**src/rtl/mem_bus_arbiter3.sv**
```systemverilog
// Three-master arbiter for the shared 16-bit memory bus (fetch, data, DMA).
// The grant is registered, each grant carries one transaction, and a watchdog force-completes a stalled transaction.
module mem_bus_arbiter3 #(
    parameter bit          RR_EN   = 1'b1,
    parameter int          TIMEOUT = 64,
    parameter logic [15:0] TO_DATA = 16'hFFFF
) (
    input  logic        clk,
    input  logic        reset_n,

    input  logic [18:0] m0_addr,
    input  logic [15:0] m0_data_out,
    input  logic        m0_access,
    input  logic        m0_wr_en,
    input  logic [1:0]  m0_bytesel,
    output logic [15:0] m0_data_in,
    output logic        m0_ack,

    input  logic [18:0] m1_addr,
    input  logic [15:0] m1_data_out,
    input  logic        m1_access,
    input  logic        m1_wr_en,
    input  logic [1:0]  m1_bytesel,
    output logic [15:0] m1_data_in,
    output logic        m1_ack,

    input  logic [18:0] m2_addr,
    input  logic [15:0] m2_data_out,
    input  logic        m2_access,
    input  logic        m2_wr_en,
    input  logic [1:0]  m2_bytesel,
    output logic [15:0] m2_data_in,
    output logic        m2_ack,

    output logic [18:0] s_addr,
    output logic [15:0] s_data_out,
    output logic        s_access,
    output logic        s_wr_en,
    output logic [1:0]  s_bytesel,
    input  logic [15:0] s_data_in,
    input  logic        s_ack,

    output logic        timeout_err
);

    localparam int WD_W = (TIMEOUT > 2) ? $clog2(TIMEOUT) : 1;
    localparam logic [WD_W-1:0] WD_LAST = WD_W'(TIMEOUT - 1);

    typedef enum logic {
        IDLE  = 1'b0,
        GRANT = 1'b1
    } state_t;

    state_t          state_reg, state_next;
    logic [1:0]      grant_id_reg, grant_id_next;
    logic [1:0]      rr_ptr_reg, rr_ptr_next;
    logic [WD_W-1:0] wdog_reg, wdog_next;
    logic            timeout_err_reg, timeout_err_next;

    logic [2:0]      req;
    logic [18:0]     req_addr  [3];
    logic [15:0]     req_wdata [3];
    logic [2:0]      req_wr;
    logic [1:0]      req_bs    [3];

    logic [1:0]      winner_id;
    logic            winner_found;
    logic [1:0]      cand;
    logic            done;
    logic [15:0]     resp_data;
    logic [2:0]      ack_vec;
    logic [15:0]     rdata     [3];

    function automatic logic [1:0] next_id(input logic [1:0] id);
        return (id == 2'd2) ? 2'd0 : id + 2'd1;
    endfunction

    assign req          = {m2_access, m1_access, m0_access};
    assign req_wr       = {m2_wr_en, m1_wr_en, m0_wr_en};
    assign req_addr[0]  = m0_addr;
    assign req_addr[1]  = m1_addr;
    assign req_addr[2]  = m2_addr;
    assign req_wdata[0] = m0_data_out;
    assign req_wdata[1] = m1_data_out;
    assign req_wdata[2] = m2_data_out;
    assign req_bs[0]    = m0_bytesel;
    assign req_bs[1]    = m1_bytesel;
    assign req_bs[2]    = m2_bytesel;

    // Round-robin searches upward from the pointer with wrap; fixed mode is M1 > M0 > M2.
    always_comb begin
        winner_id    = 2'd0;
        winner_found = 1'b0;
        cand         = rr_ptr_reg;
        if (RR_EN) begin
            for (int k = 0; k < 3; k++) begin
                if (!winner_found && req[cand]) begin
                    winner_id    = cand;
                    winner_found = 1'b1;
                end
                cand = next_id(cand);
            end
        end else begin
            if (req[1]) begin
                winner_id    = 2'd1;
                winner_found = 1'b1;
            end else if (req[0]) begin
                winner_id    = 2'd0;
                winner_found = 1'b1;
            end else if (req[2]) begin
                winner_id    = 2'd2;
                winner_found = 1'b1;
            end
        end
    end

    always_comb begin
        state_next       = state_reg;
        grant_id_next    = grant_id_reg;
        rr_ptr_next      = rr_ptr_reg;
        wdog_next        = wdog_reg;
        timeout_err_next = timeout_err_reg;
        done             = 1'b0;
        resp_data        = 16'h0000;
        s_addr           = 19'h00000;
        s_data_out       = 16'h0000;
        s_access         = 1'b0;
        s_wr_en          = 1'b0;
        s_bytesel        = 2'b00;

        case (state_reg)
            IDLE: begin
                if (winner_found) begin
                    state_next    = GRANT;
                    grant_id_next = winner_id;
                    wdog_next     = '0;
                end
            end
            GRANT: begin
                s_addr     = req_addr[grant_id_reg];
                s_data_out = req_wdata[grant_id_reg];
                s_wr_en    = req_wr[grant_id_reg];
                s_bytesel  = req_bs[grant_id_reg];
                s_access   = 1'b1;
                // A real ack wins over a watchdog expiry in the same cycle.
                if (s_ack) begin
                    done      = 1'b1;
                    resp_data = s_data_in;
                end else if (wdog_reg == WD_LAST) begin
                    done             = 1'b1;
                    resp_data        = TO_DATA;
                    s_access         = 1'b0;
                    timeout_err_next = 1'b1;
                end else begin
                    wdog_next = wdog_reg + 1'b1;
                end
                if (done) begin
                    state_next  = IDLE;
                    rr_ptr_next = next_id(grant_id_reg);
                end
            end
            default: state_next = IDLE;
        endcase
    end

    generate
        for (genvar gi = 0; gi < 3; gi++) begin : g_resp
            assign ack_vec[gi] = done && (grant_id_reg == 2'(gi));
            assign rdata[gi]   = ack_vec[gi] ? resp_data : 16'h0000;
        end
    endgenerate

    assign m0_ack      = ack_vec[0];
    assign m1_ack      = ack_vec[1];
    assign m2_ack      = ack_vec[2];
    assign m0_data_in  = rdata[0];
    assign m1_data_in  = rdata[1];
    assign m2_data_in  = rdata[2];
    assign timeout_err = timeout_err_reg;

    always_ff @(posedge clk) begin
        if (!reset_n) begin
            state_reg       <= IDLE;
            grant_id_reg    <= 2'd0;
            rr_ptr_reg      <= 2'd0;
            wdog_reg        <= '0;
            timeout_err_reg <= 1'b0;
        end else begin
            state_reg       <= state_next;
            grant_id_reg    <= grant_id_next;
            rr_ptr_reg      <= rr_ptr_next;
            wdog_reg        <= wdog_next;
            timeout_err_reg <= timeout_err_next;
        end
    end

endmodule

```
**config.mk**
```make
export PLATFORM = ihp-sg13g2
export DESIGN_NAME = mem_bus_arbiter3
export DESIGN_NICKNAME = d
export VERILOG_FILES = /design/src/rtl/mem_bus_arbiter3.sv
export SDC_FILE = /design/constraint.sdc
export NUM_CORES = 1
export LEC_CHECK = 0
export BUFFER_PORTS_ARGS = -buffer_cell sg13g2_buf_2
export CORE_ASPECT_RATIO = 1.4
export CORE_MARGIN = 20
export CORE_UTILIZATION = 43
export DETAILED_ROUTE_END_ITERATION = 8
export PLACE_DENSITY = 0.93
export SETUP_SLACK_MARGIN = 0.02
export SYNTH_ARGS = -nofsm -noshare
export SYNTH_HDL_FRONTEND = slang
export SYNTH_SLANG_ARGS = --single-unit
```
**constraint.sdc**
```tcl
create_clock -name clk -period 1.9 [get_ports clk]
set_input_delay 0.285 -clock clk [delete_from_list [all_inputs] [get_ports clk]]
set_output_delay 0.285 -clock clk [all_outputs]
set_load 0.01 [all_outputs]
```
Word-level counts from Yosys, hierarchy flattened --
Cells that the tools add are included.
Operators by class: $add $sub $neg 4, multiply operators 0, div/mod/pow operators 0, order comparisons 5, eq/ne operators 8, shift operators 0, muxes and demuxes 50, bitwise gates (word level) 3, reductions and logical operators 12
Operators by type and width (count):
- $mux W16 | 9
- $mux W19 | 3
- $bmux W19 S2 | 1
- $bmux W16 S2 | 1
- $mux W2 | 9
- $mux W6 | 3
- $mux W1 | 17
- $lt A2 B3 Y1 const B | 4
- $pmux W6 S2 | 1
- $bmux W1 S2 | 4
- $add A2 B1 Y2 const B | 3
- $add A6 B1 Y6 const B | 1
- $eq A2 B2 Y1 const B | 3
- $eq A6 B6 Y1 const B | 1
- $ne A2 B2 Y1 const B | 3
- $reduce_and A3 Y1 | 2
- $logic_and A1 B1 Y1 | 5
- $bmux W2 S2 | 1
- $reduce_and A2 Y1 | 2
- $ge A3 B3 Y1 const B | 1
- $not A2 Y3 | 1
- $eq A2 B1 Y1 const B | 1
- $logic_not A1 Y1 | 2
- $logic_not A2 Y1 | 1
- other kinds (2) | 3
Word-level totals: register bits 12, latch bits 0, memory bits (writable) 0, ROM bits 0, bits of input ports 136, output and inout bits 91, word-level logic and storage cells 87, memories kept 0

Logic depth before layout (Yosys ltp) --
Gate-level depths: netlist (run 1).
depth after elaboration 11, mapped depth 6, gate-level depth less buffers 4

Least setup slack after synthesis (run 1) --
Ideal clock, no wire load.
path type register to output, from register wdog_reg[1], to output port m1_data_in[6], data arrival time 0.992 ns, required time 1.615 ns, setup slack 0.623 ns, cell stages (with the launch flop) 7, buffers on the path 2, cell sequence dfrbpq_1 nand3_1 o21ai_1 nand4_1 buf_4 buf_8 nor2_1
On the way: word-level cells in the longest chain between the ends 7, elaborated cells on any way between the ends 10, classes of those cells eq/ne: 1; mux: 8; reduce/logical: 1
RTL lines:
- start, declared | RTL line 57 | logic [WD_W-1:0] wdog_reg, wdog_next;
- start signal, assigned | RTL line 192 | wdog_reg <= wdog_next;
- $eq A6 B6 Y1 (*) | RTL line 149 | end else if (wdog_reg == WD_LAST) begin
- $mux W1 | RTL line 149
- $mux W1 | RTL line 146 | if (s_ack) begin
- $mux W1 (2 in series) | RTL line 131 | case (state_reg)
- $logic_and A1 B1 Y1 | RTL line 168 | assign ack_vec[gi] = done && (grant_id_reg == 2'(gi));
- $mux W16 (*) | RTL line 169 | assign rdata[gi] = ack_vec[gi] ? resp_data : 16'h0000;
- end, declared | RTL line 24 | output logic [15:0] m1_data_in,
Mark *: on every way between the ends. The rest lies on a longest branch, timed or not. The select of a mux whose other input is x is not followed.

Final worst setup path (run 1) --
from register wdog_reg[1], to output port m0_data_in[3]
On the way: word-level cells in the longest chain between the ends 7, elaborated cells on any way between the ends 10, classes of those cells eq/ne: 1; mux: 8; reduce/logical: 1
RTL lines:
- $eq A6 B6 Y1 (*) | RTL line 149
- $mux W1 | RTL line 149
- $mux W1 | RTL line 146
- $mux W1 (2 in series) | RTL line 131
- $logic_and A1 B1 Y1 | RTL line 168
- $mux W16 (*) | RTL line 169
- end, declared | RTL line 16 | output logic [15:0] m0_data_in,
Marks and branches as above.

==> results of run 1 <==
==> cell families after synthesis <==
group           share of synthesized area
compound gates                      0.227
buf+inv                             0.111
flops                               0.163
mux                                 0.196
other cells                       0.00201
simple gates                        0.301
==> final timing paths <==
check	cells past startpoint	endpoint	slack, ns	start
setup / recovery	7	m0_data_in[3]	0.07	wdog_reg[1]
hold / removal	2	grant_id_reg[1]	0.30	grant_id_reg[1]
setup reg to reg	6	rr_ptr_reg[0]	0.52	wdog_reg[1]
hold reg to reg	2	grant_id_reg[1]	0.30	grant_id_reg[1]
==> metal layers <==
layer,global-route usage,up-vias,routed length (um)
Metal1,-,1560,-
Metal2,0.287,1465,7570
Metal3,0.180,111,7460
Metal4,0,0,584
Metal5,0,-,0
==> power by group through the flow <==
stage | logic, mW | registers (mW) | clock network (mW)
after global routing | 0.499 | 0.363 | 0.125
after CTS | 0.456 | 0.362 | 0.115
final | 0.465 | 0.362 | 0.112
after global placement | 0.439 | 0.366 | 0
after detailed placement | 0.454 | 0.366 | 0
after floorplan | 0.258 | 0.362 | 0
==> metrics by stage <==
step | cells | total power, mW
2_1_floorplan | 303 | 0.620
3_3_place_gp | 542 | 0.805
3_5_place_dp | 542 | 0.821
4_1_cts | 545 | 0.933
5_1_grt | 555 | 0.987
6_report | 555 | 0.939
==> layout by cell type (no fill, tap or decap) <==
cell type,instances
a21o_1,2
a21oi_1,14
a21oi_2,9
a221oi_1,4
a22oi_1,38
and3_1,2
buf_1,42
buf_2,232
buf_4,5
buf_8,1
dfrbpq_1,12
inv_1,13
inv_4,1
mux2_1,39
nand2_1,6
nand2b_1,1
nand3_1,9
nand3b_1,1
nand4_1,7
nor2_1,67
nor2_2,24
nor2b_1,3
nor3_1,1
nor4_2,1
o21ai_1,7
or3_2,1
or4_1,1
tiehi,12
==> area by class of cell <==
class | count | area [sq um]
Tie cell | 12 | 87.1
Inverter | 14 | 81.6
Timing Repair Buffer | 277 | 2460
Multi-Input combinational cell | 237 | 2610
Clock buffer | 3 | 43.5
Sequential cell | 12 | 588
Fill cell | 360 | 1970
==> tightest hold or removal path: stages, from the launching register on <==
cell	delay (ns)
dfrbpq_1	0.18
nand2_1	0.04
a21oi_1	0.05
==> results.txt, run 1 <==
GRT Resource Usage Total: 0.113
Clk slew on worst S/H paths: 0.04 ns
Standard cell area after detailed placement: 5740 sq um
Final hold violation count: 0
Std cell rows: 27
Drt pass-1 iters: 5
Total grt overflow: 0
Via count of the first global-routing pass: 2910
Relative contribution of combinational cells to total power: 0.495
Transition time of the tightest slew-check pin: 0.393 ns
Final std cell area, no fill: 5870 sq um
Final hold slack: 0.302 ns
CTS tree: built
Share of synthesized area occupied by flip-flops and latches: 0.163
Sum of buffers and inverters on the critical path: 3
CP Launch Type: flip-flop
Power spent charging and discharging nets: 0.289 mW
Post-synth top area share: 0.196
Largest net degree at the start of global routing: 9
Number of clock sinks seen by CTS: 12
Sw Ratio: 0.308
Cell Pwr Density: 160 nW/um^2
Ratio of cells with drive above 1 in the final layout: 0.494
Total clock buffers created by CTS: 3
Tap cell count: 0
Number of distinct library cell variants in the gate-level netlist after synthesis: 29
Level count of the clock H-tree: 1
Leakage power total: 172 nW
Final worst setup slack: 0.0747 ns
Top cells by instance count after synthesis: nor2_1, mux2_1, a22oi_1, nor2_2, buf_1
Crit-path most repeated cell: buf_2
Port buffer count: 226
Clock insertion delay at the later pin of the skew report: 0.17 ns
Result of the run: finished clean
Hold-fix buffers at CTS: 0
Maximum number of buffers from clock root to sink: 2
Cells traversed along the worst timing path: nand3_1 -> o21ai_1 -> nand4_1 -> buf_2 -> buf_1 -> nor2_1 -> buf_2
Total number of nets in the final design: 693
Final GP Congestion: 0.653
FMAX: 0.548 GHz
Starting Density: 0.460
Setup total negative slack: 0 ns
Required time of the worst setup path: 1.62 ns
Total wirelength of the detailed-routed design: 15600 um
Crit-path max FO: 8
Maximum vdd ir drop: 2.53 mV
Violation count after the first detailed-route iteration: 224
Slowest cell delay on critical path: 0.25 ns
Post-CTS setup buffers: 0
Hold crit path type: flip-flop to flip-flop
CP delay by family, top: simple AND/OR/NAND/NOR gates
# resized after CTS: 0
Final antenna-violating net count: 0
Count of yosys warnings during synthesis: 1
Slowest cell on the critical path: o21ai_1
Sequential share of power: 0.386
Final routed DRC violation total: 0
Number of flip-flops under the largest register name: 6
Main flop type after synthesis: dfrbpq_1
Synthesized netlist cell count: 292
Total standard cell area after synthesis: 3600 sq um
Number of antenna violations at the first check in global routing: 0
Horizontal die dimension: 117 um
Share of the clock period used by the worst path: 0.961
Clock Skews: 0.000222 ns
Library cell used as clock root buffer: buf_4
Cell type with the largest total area after synthesis: mux2_1
Leading cell type by number of instances after synthesis: nor2_1
Number of violations of the max-capacitance limit: 0
Utilization after layout: 0.749
Critical Setup Path Class: flip-flop to primary output
Cells taking the most area after synthesis: mux2_1, dfrbpq_1, nor2_1, a22oi_1, nor2_2
Count of final max-slew check failures: 0
Internal Power: 0.650 mW
Vias: 3136
Flip-flop and latch count after synthesis: 12
Detailed placement HPWL: 13700 um
Share of power burned in the clock network: 0.120
First-pass GRT wire length: 21800 um
Max-fanout violation count: 0
Area of the core region: 7840 sq um
Synthesized area per cell: 12.3 sq um
# diodes: 0
Headroom to the max-slew limit: 0.843
Top Ports: 227
Pre-CTS setup slack: 0.257 ns
Post-detailed-route wirelength per cell: 28.1 um
Area of the die: 17400 sq um
Data arrival, critical path: 1.54 ns
Time the worst path needs with I/O delays and setup: 1.83 ns
Count of final setup violators: 0
Via/cell ratio: 5.65
Area Overhead vs Synth: 62.9%
Type of element capturing the critical path: primary output
Chip Height: 148 um
No activity file was read; power rests on OpenSTA's default activity.
==> run 2: changes to the inputs <==
--- a/config.mk
+++ b/config.mk
@@ -8,9 +8,9 @@
 export BUFFER_PORTS_ARGS = -buffer_cell sg13g2_buf_2
 export CORE_ASPECT_RATIO = 1.4
 export CORE_MARGIN = 20
-export CORE_UTILIZATION = 43
+export CORE_UTILIZATION = 30
 export DETAILED_ROUTE_END_ITERATION = 8
-export PLACE_DENSITY = 0.93
+export PLACE_DENSITY = 0.69
 export SETUP_SLACK_MARGIN = 0.02
 export SYNTH_ARGS = -nofsm -noshare
 export SYNTH_HDL_FRONTEND = slang
==> constraint.sdc (replaced) <==
create_clock -name clk -period 1.7 [get_ports clk]
set_input_delay 0.255 -clock clk [delete_from_list [all_inputs] [get_ports clk]]
set_output_delay 0.255 -clock clk [all_outputs]
set_load 0.01 [all_outputs]
==> results.txt, run 2 (synthesized netlist as in run 1, its figures left out) <==
Level count of the clock H-tree: 1 (unchanged)
Final worst setup slack: 0.118 ns (+0.0431 ns)
Clock Skews: 0.000669 ns (+0.000447 ns)
Final hold slack: 0.291 ns (-0.0105 ns)
Violation count after the first detailed-route iteration: 210 (-6.3%)
Total number of nets in the final design: 698 (+0.72%)
Total clock buffers created by CTS: 3 (unchanged)
Placed cells: 548 (+1.1%)
Detailed placement HPWL: 13800 um (+0.67%)
Setup total negative slack: 0 ns (unchanged)
RSZ-0062 raised after global routing: no
Tap cell count: 0 (unchanged)
Crit-path max FO: 6 (-2)
Count of final max-slew check failures: 0 (unchanged)
Final hold violation count: 0 (unchanged)
Clk slew on worst S/H paths: 0.04 ns (about the same)
Via/cell ratio: 5.35 (-5.3%)
Area Overhead vs Synth: 63.6%
GRT Resource Usage Total: 0.0860 (-0.0273)
Number of antenna violations at the first check in global routing: 0 (unchanged)
Type of element capturing the critical path: primary output
Port buffer count: 226 (unchanged)
Transition time of the tightest slew-check pin: 0.339 ns (-0.0541 ns)
Filler-free cell count of the finished design: 560 (+0.90%)
Vias: 2997 (-4.4%)
Total grt overflow: 0 (unchanged)
CP delay by family, top: buffers and inverters
Std cell rows: 33 (+22%)
Most frequent standard cell in the layout excluding fill and tap cells: buf_2
Pre-CTS setup slack: 0.202 ns (-0.0551 ns)
Final GP Congestion: 0.642 (-1.7%)
Area of the die: 22500 sq um (+29%)
Number of clock sinks seen by CTS: 12 (unchanged)
Top library cells by usage in the layout, fill and taps aside: buf_2, nor2_1, buf_1, mux2_1, a22oi_1
Library cell used as clock root buffer: buf_4
Largest net degree at the start of global routing: 9 (unchanged)
Slowest cell on the critical path: dfrbpq_1
Hold crit path type: primary input to flip-flop
CP Launch Type: flip-flop
Max-fanout violation count: 0 (unchanged)
Sum of buffers and inverters on the critical path: 5 (+2)
Clock insertion delay at the later pin of the skew report: 0.17 ns (about the same)
Headroom to the max-slew limit: 0.865 (+0.0216)
# fillers: 718 (+99%)
Final antenna-violating net count: 0 (unchanged)
Number of violations of the max-capacitance limit: 0 (unchanged)
Data arrival, critical path: 1.33 ns (-0.21 ns)
Count of final setup violators: 0 (unchanged)
Total wirelength of the detailed-routed design: 15300 um (-1.9%)
CTS tree: built
Slowest cell delay on critical path: 0.23 ns (-0.02 ns)
Crit-path most repeated cell: buf_1
Final routed DRC violation total: 0 (unchanged)
Share of the clock period used by the worst path: 0.931
Post-detailed-route wirelength per cell: 27.3 um (-2.8%)
Maximum number of buffers from clock root to sink: 2 (unchanged)
Top Ports: 227 (unchanged)
FMAX: 0.632 GHz
Time the worst path needs with I/O delays and setup: 1.58 ns
Leakage power total: 385 nW (+120%)
Ratio of cells with drive above 1 in the final layout: 0.491 (-0.00262)
Via count of the first global-routing pass: 2960 (+1.7%)
Chip Height: 170 um (+14%)
Cell Pwr Density: 177 nW/um^2 (+10%)
First-pass GRT wire length: 21300 um (-2.0%)
Number of flip-flops under the largest register name: 6 (unchanged)
Utilization after layout: 0.513 (-0.236)
Horizontal die dimension: 133 um (+13%)
# diodes: 0 (unchanged)
Hold-fix buffers at CTS: 0 (unchanged)
Result of the run: finished clean
Required time of the worst setup path: 1.44 ns (-0.18 ns)
Starting Density: 0.313 (-0.146)
Maximum vdd ir drop: 4.26 mV (+69%)
Critical Setup Path Class: flip-flop to primary output
Area of the core region: 11500 sq um (+47%)
Drt pass-1 iters: 4 (-1)
Cells traversed along the worst timing path: nand3_1 -> buf_1 -> nor4_2 -> buf_2 -> buf_1 -> buf_1 -> a21oi_1 -> nor2_1 -> buf_2
-- run 2: cell types whose count changed in the layout (fill, tap and decap cells not counted), sizes merged --
cell and delta:
buf +5
-- run 2: tightest hold or removal path, delay by kind of cell --
family	cells	cell delay, ns
AOI/OAI and AO/OA	1	0.03
buffers and inverters	1	0.08
and+or+nand+nor	1	0.06
-- run 2: routing by layer --
metal / global-route usage / part of all wire / routed length [um] / vias to the layer above
Metal5: 0 / 0 / 0 / -
Metal4: 0 / 0.022 / 335 / 0
Metal3: 0.139 / 0.47 / 7230 / 75
Metal2: 0.214 / 0.51 / 7740 / 1351
Metal1: - / - / - / 1571
-- run 2: layout make-up --
type                            instances  area (sq um)  area share
Multi-Input combinational cell        237          2610       0.443
Sequential cell                        12           590       0.100
Tie cell                               12          87.1      0.0148
Timing Repair Buffer                  282          2480       0.421
Clock buffer                            3          43.5     0.00738
Inverter                               14          81.6      0.0138
-- run 2: final timing paths --
path	start	end	slack [ns]	cells past startpoint
max	wdog_reg[1]	m1_data_in[5]	0.12	9
min	reset_n	wdog_reg[2]	0.29	3
max reg2reg	wdog_reg[1]	rr_ptr_reg[1]	0.53	5
min reg2reg	grant_id_reg[1]	grant_id_reg[1]	0.31	2
-- run 2: timing repair --
action / in CTS / in global routing
setup endpoints to repair: 14 / 51
pin swaps: 1 / 5
gates resized for setup: 0 / 5
setup buffers: 3 / 6
-- run 2: stage by stage --
step           instance area, sq um  total power, mW
5_1_grt                        5900             1.10
3_5_place_dp                   5760            0.918
3_3_place_gp                   5760            0.908
4_1_cts                        5830             1.04
2_1_floorplan                  3680            0.693
6_report                       5900             1.04
-- run 2: power breakdown --
part / switching, mW / internal, mW
Sequential: 0.00917 / 0.395
Clock: 0.0582 / 0.0649
Combinational: 0.247 / 0.268
